$ cat src/rtl/prog_ctrl.sv
// prog_ctrl: program-memory arbiter and run/step controller.
//
// A single-port instruction memory is shared between the CPU fetch port and
// a debug port. The CPU owns the memory while running (RUN) or single-stepping
// (STEP). The debug port owns it only while halted (HALT).
//
// Ports
//   clk, rst            clock, asynchronous active-low reset
//   run_i, step_i       free-run level / single-fetch pulse
//   cpu_ce_i/addr_i     CPU fetch request
//   cpu_data_o          fetched word (NOP_WORD when no fetch returns)
//   cpu_stall_o         CPU must hold while halted
//   dbg_*               debug access request / grant / read return
//   mem_*               single-port memory interface (1-cycle read latency)
//   halted_o            state is HALT
//   fetch_cnt_o         wrapping count of granted CPU fetches
//   state_o             raw FSM state for observation
//
// Handshake: a request is accepted in the same cycle its grant is high.
// Read data for an accepted read returns exactly one cycle later, and
// dbg_rvalid_o marks the debug read data. There is no back-pressure on
// the returned data.
module prog_ctrl #(
  parameter int unsigned          ADDR_W   = 16,
  parameter int unsigned          DATA_W   = 16,
  parameter logic [DATA_W-1:0]    NOP_WORD = '0
) (
  input  logic              clk,
  input  logic              rst,
  input  logic              run_i,
  input  logic              step_i,
  input  logic              cpu_ce_i,
  input  logic [ADDR_W-1:0] cpu_addr_i,
  output logic [DATA_W-1:0] cpu_data_o,
  output logic              cpu_stall_o,
  input  logic              dbg_req_i,
  input  logic              dbg_we_i,
  input  logic [ADDR_W-1:0] dbg_addr_i,
  input  logic [DATA_W-1:0] dbg_wdata_i,
  output logic              dbg_gnt_o,
  output logic [DATA_W-1:0] dbg_rdata_o,
  output logic              dbg_rvalid_o,
  output logic              mem_ce_o,
  output logic              mem_we_o,
  output logic [ADDR_W-1:0] mem_addr_o,
  output logic [DATA_W-1:0] mem_wdata_o,
  input  logic [DATA_W-1:0] mem_rdata_i,
  output logic              halted_o,
  output logic [15:0]       fetch_cnt_o,
  output logic [1:0]        state_o
);

  localparam logic [1:0] ST_HALT = 2'd0;
  localparam logic [1:0] ST_RUN  = 2'd1;
  localparam logic [1:0] ST_STEP = 2'd2;

  logic [1:0]  state_q, state_d;
  logic        cpu_rd_q, cpu_rd_d;
  logic        dbg_rd_q, dbg_rd_d;
  logic [15:0] fetch_cnt_q, fetch_cnt_d;

  logic cpu_grant;
  logic dbg_grant;

  // Ownership follows the state, so the two grants can never both be high.
  assign cpu_grant = ((state_q == ST_RUN) || (state_q == ST_STEP)) && cpu_ce_i;
  assign dbg_grant = (state_q == ST_HALT) && dbg_req_i;

  // Next-state logic. A pending debug request blocks leaving HALT. A step
  // pulse that arrives while it is blocked is not remembered.
  always_comb begin
    state_d = state_q;
    case (state_q)
      ST_HALT: begin
        if (!dbg_req_i) begin
          if (run_i)       state_d = ST_RUN;
          else if (step_i) state_d = ST_STEP;
        end
      end
      ST_RUN:  if (!run_i) state_d = ST_HALT;
      ST_STEP: state_d = ST_HALT;
      default: state_d = ST_HALT;
    endcase
  end

  always_comb begin
    mem_ce_o    = 1'b0;
    mem_we_o    = 1'b0;
    mem_addr_o  = '0;
    mem_wdata_o = '0;
    if (cpu_grant) begin
      mem_ce_o   = 1'b1;
      mem_addr_o = cpu_addr_i;
    end else if (dbg_grant) begin
      mem_ce_o    = 1'b1;
      mem_we_o    = dbg_we_i;
      mem_addr_o  = dbg_addr_i;
      mem_wdata_o = dbg_wdata_i;
    end
  end

  assign cpu_rd_d    = cpu_grant;
  assign dbg_rd_d    = dbg_grant && !dbg_we_i;
  assign fetch_cnt_d = fetch_cnt_q + {15'd0, cpu_grant};

  always_ff @(posedge clk or negedge rst) begin
    if (!rst) begin
      state_q     <= ST_HALT;
      cpu_rd_q    <= 1'b0;
      dbg_rd_q    <= 1'b0;
      fetch_cnt_q <= 16'd0;
    end else begin
      state_q     <= state_d;
      cpu_rd_q    <= cpu_rd_d;
      dbg_rd_q    <= dbg_rd_d;
      fetch_cnt_q <= fetch_cnt_d;
    end
  end

  // The return path depends only on the registered flags. This lets a fetch
  // issued in the last RUN/STEP cycle still reach the CPU once halted.
  assign cpu_data_o   = cpu_rd_q ? mem_rdata_i : NOP_WORD;
  assign dbg_rvalid_o = dbg_rd_q;
  assign dbg_rdata_o  = dbg_rd_q ? mem_rdata_i : '0;
  assign dbg_gnt_o    = dbg_grant;
  assign cpu_stall_o  = (state_q == ST_HALT);
  assign halted_o     = (state_q == ST_HALT);
  assign fetch_cnt_o  = fetch_cnt_q;
  assign state_o      = state_q;

endmodule

$ cat config.mk
export PLATFORM = ihp-sg13g2
export DESIGN_NAME = prog_ctrl
export DESIGN_NICKNAME = d
export VERILOG_FILES = /design/src/rtl/prog_ctrl.sv
export SDC_FILE = /design/constraint.sdc
export NUM_CORES = 1
export LEC_CHECK = 0
export ABC_AREA = 1
export BUFFER_PORTS_ARGS = -buffer_cell sg13g2_buf_2
export CORE_ASPECT_RATIO = 0.8
export CORE_MARGIN = 20
export CORE_UTILIZATION = 38
export CTS_CLUSTER_SIZE = 6
export DETAILED_ROUTE_END_ITERATION = 10
export PLACE_DENSITY_LB_ADDON = 0.15
export SETUP_SLACK_MARGIN = 0.5
export SYNTH_ARGS = -nofsm -noshare
export SYNTH_HDL_FRONTEND = slang
export SYNTH_SLANG_ARGS = --single-unit
$ cat constraint.sdc
create_clock -name clk -period 2.3 [get_ports clk]
set_input_delay 0.345 -clock clk [delete_from_list [all_inputs] [get_ports clk]]
set_output_delay 0.345 -clock clk [all_outputs]
set_load 0.03 [all_outputs]
======== Word level (Yosys, flattened, before mapping) ========
Cells that the tools add are included.
storage, ports and cells
  bits in registers ....................... 20
  output and inout port bits .............. 88
operators by class
  add/sub/neg operators ................... 1
  equal/unequal tests ..................... 5
  muxes and demuxes ....................... 15
  reduce and logical (&&, ||, !) cells .... 7
operators with widths
  cell                count
  $mux 16             6
  $add 16x1->16       1
  $mux 2              4
  $mux 1              4
  $ne 2x2->1 const B  2
  $pmux 2 s2          1
  $logic_and 1x1->1   3
  $ne 3x3->1 const B  1
  $reduce_and 3->1    1
  $eq 2x1->1 const B  1
  $eq 2x2->1 const B  1
  $logic_not 2->1     1
  $logic_not 1->1     1
  $logic_or 1x1->1    1

======== Logic depth before layout (Yosys ltp) ========
Gate-level depths: netlist (run 1).
  word-level depth ........................ 4
  gate-level depth with buffers ........... 11

======== Worst setup path before layout (run 1) ========
OpenSTA, ideal clock, no wires.
  kind .................................... input to register
  start ................................... input cpu_ce_i
  end ..................................... register fetch_cnt_q[15], in the netlist fetch_cnt_o[15]
  data arrival time ....................... 1.631 ns
  setup slack ............................. 0.549 ns
  cell stages on the path ................. 11
  cells stage by stage .................... inv_1 a21oi_2 nand4_1 nor3_2 nand4_1 nor3_2 nand4_1 nor2_1 nand3_1 nand2_1 nand2_1
between the ends
  longest elaborated chain between the ends .. 2
ends and longest elaborated chain
  what                  RTL line  source
  from (decl)           32        input logic cpu_ce_i,
  $logic_and 1x1->1     66        assign cpu_grant = ((state_q == ST_RUN) || (state_q == ST_STEP)) && cpu_ce_i;
  $add 16x1->16         104       assign fetch_cnt_d = fetch_cnt_q + {15'd0, cpu_grant};
  net fetch_cnt_d[15]   60        logic [15:0] fetch_cnt_q, fetch_cnt_d;
  to (signal assigned)  116       fetch_cnt_q <= fetch_cnt_d;
  to (decl)             60
The timed path passes the listed nets, and every way through them passes these cells.
A chain may end at the register's enable or synchronous reset.

======== Final worst setup path (run 1) ========
  start ................................... register state_q[1], in the netlist state_o[1]
  end ..................................... register fetch_cnt_q[15], in the netlist fetch_cnt_o[15]
between the ends
  longest elaborated chain between the ends .. 4
  elaborated cells on any way between the ends .. 5
  those cells by class .................... add/sub (1); eq/ne (2); reduce/logical (2)
ends and longest elaborated chain
  what                                             RTL line  source
  from (decl)                                      57        logic [1:0] state_q, state_d;
  from (signal assigned)                           113       state_q <= state_d;
  $eq 2x1->1 / $eq 2x2->1 (equally long branches)  66
  $logic_or 1x1->1 (*)                             66
  $logic_and 1x1->1 (*)                            66
  $add 16x1->16 (*)                                104
  net fetch_cnt_d[15]                              60
The timed path passes the listed nets; every way through them passes the cells marked *.

==> flow_summary.ini, run 1 <==
[yosys]
synth_top_area_share_pct = 39.4
syn_avg_cell_area_um2 = 11.6
ys_ff_latch = 20
synth_top_area_cell = dfrbpq_1
syn_inst = 214
synthTopCellsByArea = dfrbpq_1 39%, nand2_1 15%, inv_1 14%
ys_seq_area_share_pct = 39.4
syn-cell-area_um2 = 2490
yosysWarnings = 1
syn_nets = 285
ys_types = 18

[worst_hold_path]
hp-class = register to register
min_from = fetch_cnt_o[2]$_DFF_PN0_

[floorplan]
io_pins = 159
die_height_um = 112
taps = 0
coreArea_um2 = 6140
die_x_um = 130
initial_utilization_pct = 40.5
die-area_um2 = 14700
num_rows = 18

[sta]
drv_slew = 0
skew_ps = 5.58
maxSlewHeadroom_pct = 90.8
drv_fanout = 0
rsz0062_at_grt = no
period_minus_slack_ps = 1600
setup_tns_ps = 0
tightest_slew_ps = 231
finalCritPeriodShare_pct = 69.7
max_freq_mhz = 624
setup_viol = 0
hold_violations = 0

[worst_setup_path]
cp.required_ps = 2370
crit_path_max_fanout = 5
worstPathArrival_ps = 1670
reg2reg_from = state_o[1]$_DFFE_PN0P_
worstSetupStartpoint = state_o[1]$_DFFE_PN0P_
end_kind = register
critPathLaunchType = register
critPathKind = register to register

[grt]
grt_use_total_pct = 7.96
grt_pass1_wl_um = 12300
overflow = 0
grt_max_degree = 9
antenna_found_initial = 0
grt_pass1_vias = 1660

[clocking]
ctsHoldBuffers = 0
cts_buffers = 5
clk_latency_ps = 180
htree_levels = 2
cts_tree = built
clockRootBuffer = buf_4
clk_pin_slew_ps = 40
clk_path_buf_depth = 2
cts.sinks = 20

[routing]
firstDrtPassIters = 4
drc = 0
drt-metal2-wl_um = 4350
wl_um = 8730
route.metal3.wl_um = 3990
post_drt_wl_per_cell_um = 22.3
vias_per_cell = 4.48
antenna_left = 0
dr_total_vias = 1751
drt_iter0_drc = 53
dr_wl_metal4_um = 390

[pwr]
irDropWorstVdd_uv = 2650
leakage_nw = 149
cellPowerDensity_nw_per_um2 = 269
fin_total_pwr_mw = 1.10

[cells_and_area]
syn_to_final_growth_pct = 64.7
drive_above_1_share_pct = 43.5
diodes = 0
nNetsFinal = 464

[placed_design]
hpwl_um = 7670
routabilityCongestion = 0.649
io_buffer_count = 158

[job]
max_cap_violations = 0

[run_status]
status = finished clean
## routing by layer
metal / up-vias / part of all wire [%] / GRT usage, %
Metal4: 0 / 4.5 / 0
Metal5: - / 0 / 0
Metal2: 727 / 50 / 20.3
Metal1: 990 / - / -
Metal3: 34 / 46 / 12.6
## stage by stage
stage	hold slack [ps]	cell area [um2]	instances	worst slack, ps	util (%)
global placement	281	3970	379	450	64.7
detailed placement	285	3970	379	337	64.7
finish	291	4100	391	696	66.7
floorplan	355	2490	214	549	-
global route	295	4100	391	547	66.7
CTS	292	4040	384	502	65.8
## cell families (layout without fill, tap and decap cells)
family / after synthesis / in the layout / synth area share, %
DFF: 20 / 20 / 39.4
xor gates and xnor gates: 10 / 10 / 5.84
AOI/OAI and AO/OA: 21 / 21 / 7.88
buffers and inverters: 70 / 247 / 15.8
and+or+nand+nor: 93 / 93 / 31.0
## worst max-delay path, cell delays in order, from the launching register on
cell      delay (ps)
dfrbpq_1         230
inv_2             40
nand2_2           50
nand4_1          160
nor3_2           130
nand4_1          200
nor3_2           170
nand4_1          130
buf_2            110
nor3_2           110
nand3_1           90
nand2_1           50
## synth_stat cells, drive strengths merged
library cell,instances
buf,6
nand3,3
dfrbpq,20
nand4,4
nor3,4
nor2b,22
xor2,4
inv,64
nor2,5
xnor2,6
a21oi,3
o21ai,18
nand2,54
nor4,1
## worst paths after layout
kind / end / slack (ps) / depth (start not counted)
worst max-delay path: fetch_cnt_o[15]$_DFF_PN0_ / 700 / 11
worst min-delay path: fetch_cnt_o[2]$_DFF_PN0_ / 290 / 1
worst max register to register: fetch_cnt_o[15]$_DFF_PN0_ / 700 / 11
worst min register to register: fetch_cnt_o[2]$_DFF_PN0_ / 290 / 1
max in group asynchronous: fetch_cnt_o[9]$_DFF_PN0_ / 1620 / 2
min in group asynchronous: fetch_cnt_o[15]$_DFF_PN0_ / 380 / 1
## power by group
part | internal [mW] | switching [mW]
clock | 0.0798 | 0.0708
sequential | 0.543 | 0.0296
combinational | 0.144 | 0.231
total | 0.768 | 0.332
## flip-flops by register name (all words and copies together) (netlist names)
register,cells
cpu_rd_q,1
dbg_rvalid_o,1
fetch_cnt_o,16
state_o,2
## what timing repair did
item,CTS,global route
gates resized for setup,0,0
setup buffers,0,7
endpoints found under the setup margin,0,3
## layout make-up
class | instances | area [um2]
clock buffers | 5 | 72.6
fillers | 354 | 2040
inverters | 64 | 350
multi-input cells | 124 | 1110
flip-flops and latches | 20 | 980
repair buffers | 178 | 1580
## cell usage in the layout, fill, tap and decap left out, types with 2 or more instances in the layout
cell | Yosys | layout
buf_2 | 0 | 159
inv_1 | 63 | 63
nand2_1 | 53 | 53
nor2b_1 | 22 | 22
dfrbpq_1 | 20 | 20
buf_1 | 6 | 19
o21ai_1 | 18 | 18
xnor2_1 | 6 | 6
nor2_1 | 5 | 5
buf_4 | 0 | 5
nand4_1 | 4 | 4
xor2_1 | 4 | 4
nor3_2 | 3 | 3
nand3_1 | 3 | 3
a21oi_1 | 2 | 2
No activity file was read; power rests on OpenSTA's default activity.
==> run 2, diff against run 1 <==
- CORE_UTILIZATION: 38 -> 34
- clock period: 2.3 -> 1.4 ns (I/O delays scaled with it)
==> flow_summary.ini, run 2 (synthesis gave the netlist of run 1 again) <==
[run_status]
status = complete, but fails checks
violations = setup timing

[clocking]
htree_levels = 2
cts_buffers = 5
clk_pin_slew_ps = 50
cts.sinks = 20
clockRootBuffer = buf_4
cts_tree = built
clk_path_buf_depth = 2
clk_latency_ps = 190

[sta]
tightest_slew_ps = 190
maxSlewHeadroom_pct = 92.4
hold_violations = 0
drv_slew = 0
finalCritPeriodShare_pct = 107
holdWs_ps = 158
setup_viol = 7
drv_fanout = 0
max_freq_mhz = 670
skew_ps = 8.81
period_minus_slack_ps = 1490
timing.final.ws_setup_ps = -93.6
rsz0062_at_grt = yes

[worst_setup_path]
rr_worst_depth = 10
r2r_end = fetch_cnt_o[15]$_DFF_PN0_
critPathLaunchType = register
rrSetupSlack_ps = -90
worstPathArrival_ps = 1570
critPathBufInv = 1
endpoint = fetch_cnt_o[15]$_DFF_PN0_
crit_path_max_fanout = 3
path_cells = a21oi_2 -> nand4_1 -> nor3_2 -> nand4_1 -> nor3_2 -> nand4_1 -> buf_2 -> nor3_2 -> nand3_1 -> nand2_1
end_kind = register
critPathSlowestCell = dfrbpq_2
cp.required_ps = 1480
critPathKind = register to register
path_depth = 10
critPathTopFamily = simple AND/OR/NAND/NOR gates
critPathMaxStageDelay_ps = 200
worstSetupStartpoint = state_o[0]$_DFFE_PN0P_
reg2reg_from = state_o[0]$_DFFE_PN0P_

[floorplan]
die-area_um2 = 15800
num_rows = 19
initial_utilization_pct = 36.4
io_pins = 159
die_x_um = 136
taps = 0
die_height_um = 116
coreArea_um2 = 6830

[placed_design]
hpwl_um = 8210
placed_cell_area_um2 = 4140
routabilityCongestion = 0.612
pre_cts_slack_ps = -188
io_buffer_count = 158

[job]
max_cap_violations = 0

[pwr]
fin_total_pwr_mw = 2.26
irDropWorstVdd_uv = 2990
cellPowerDensity_nw_per_um2 = 369
leakage_nw = 144

[worst_hold_path]
hp-class = input port to register

[routing]
antenna_left = 0
drt_iter0_drc = 121
drc = 0
wl_um = 12900
route.metal3.wl_um = 4790
drt-metal2-wl_um = 7510
post_drt_wl_per_cell_um = 30.0
dr_total_vias = 2163
dr_wl_metal4_um = 630
vias_per_cell = 5.01
firstDrtPassIters = 4

[cells_and_area]
stdcell_area_um2 = 6120
diodes = 0
nNetsFinal = 502
final_cell_mix = 114 x buf_2, 63 x buf_8, 52 x nand2_2, 34 x inv_2, 32 x buf_1
finish.utilization_pct = 89.7
largest_reg_flops = 16
syn_to_final_growth_pct = 146
drive_above_1_share_pct = 72.5
layout_commonest_cell = buf_2

[grt]
grt_use_total_pct = 8.26
antenna_found_initial = 0
grt_max_degree = 9
overflow = 0
grt_pass1_vias = 1853
grt_pass1_wl_um = 14100
run 2: worst min-delay path by stage:
stage                                      to                      start  slack, ps  depth (start not counted)
floorplan              dbg_rvalid_o$_DFF_PN0_                   dbg_we_i        270                          1
global placement    fetch_cnt_o[12]$_DFF_PN0_  fetch_cnt_o[12]$_DFF_PN0_        280                          1
detailed placement   fetch_cnt_o[6]$_DFF_PN0_   fetch_cnt_o[6]$_DFF_PN0_        290                          1
CTS                    dbg_rvalid_o$_DFF_PN0_                   dbg_we_i        140                          2
global route           dbg_rvalid_o$_DFF_PN0_                   dbg_we_i        150                          2
finish                 dbg_rvalid_o$_DFF_PN0_                   dbg_we_i        160                          2
run 2: cell type report:
cell class / count / area, um2
repair buffers: 216 / 3180
multi-input cells: 124 / 1390
flip-flops and latches: 20 / 989
fillers: 191 / 704
inverters: 64 / 464
clock buffers: 8 / 94.3
run 2: routing by layer:
| metal | vias to the layer above | track usage [%] | share of wire [%] |
|---|---|---|---|
| Metal1 | 1072 | - | - |
| Metal2 | 998 | 22.4 | 58 |
| Metal3 | 89 | 11.7 | 37 |
| Metal4 | 4 | 0 | 4.9 |
| Metal5 | - | 0 | 0.13 |
run 2: what timing repair did:
action | CTS | global route
endpoints found under the hold margin | 0 | 0
setup buffers | 22 | 9
resized for setup | 80 | 187
hold buffers | 0 | 0
setup endpoints to repair | 80 | 87
pin swaps | 7 | 18
run 2: worst register-to-register path: stages, from the launching register on:
cell and delay [ps]:
dfrbpq_2 200, a21oi_2 90, nand4_1 160, nor3_2 110, nand4_1 170, nor3_2 120, nand4_1 110, buf_2 120
nor3_2 110, nand3_1 130, nand2_1 70
run 2: per-stage QoR:
step | instances | setup TNS (ps)
4_1_cts | 423 | 0
2_1_floorplan | 214 | -968
3_5_place_dp | 393 | -615
3_3_place_gp | 393 | -372
6_report | 432 | -220
5_1_grt | 432 | -1360
run 2: report_power, final:
group          switching (mW)  total, mW  internal, mW
registers              0.0543      0.952         0.897
clock network           0.137      0.293         0.155
logic                   0.504       1.02         0.513
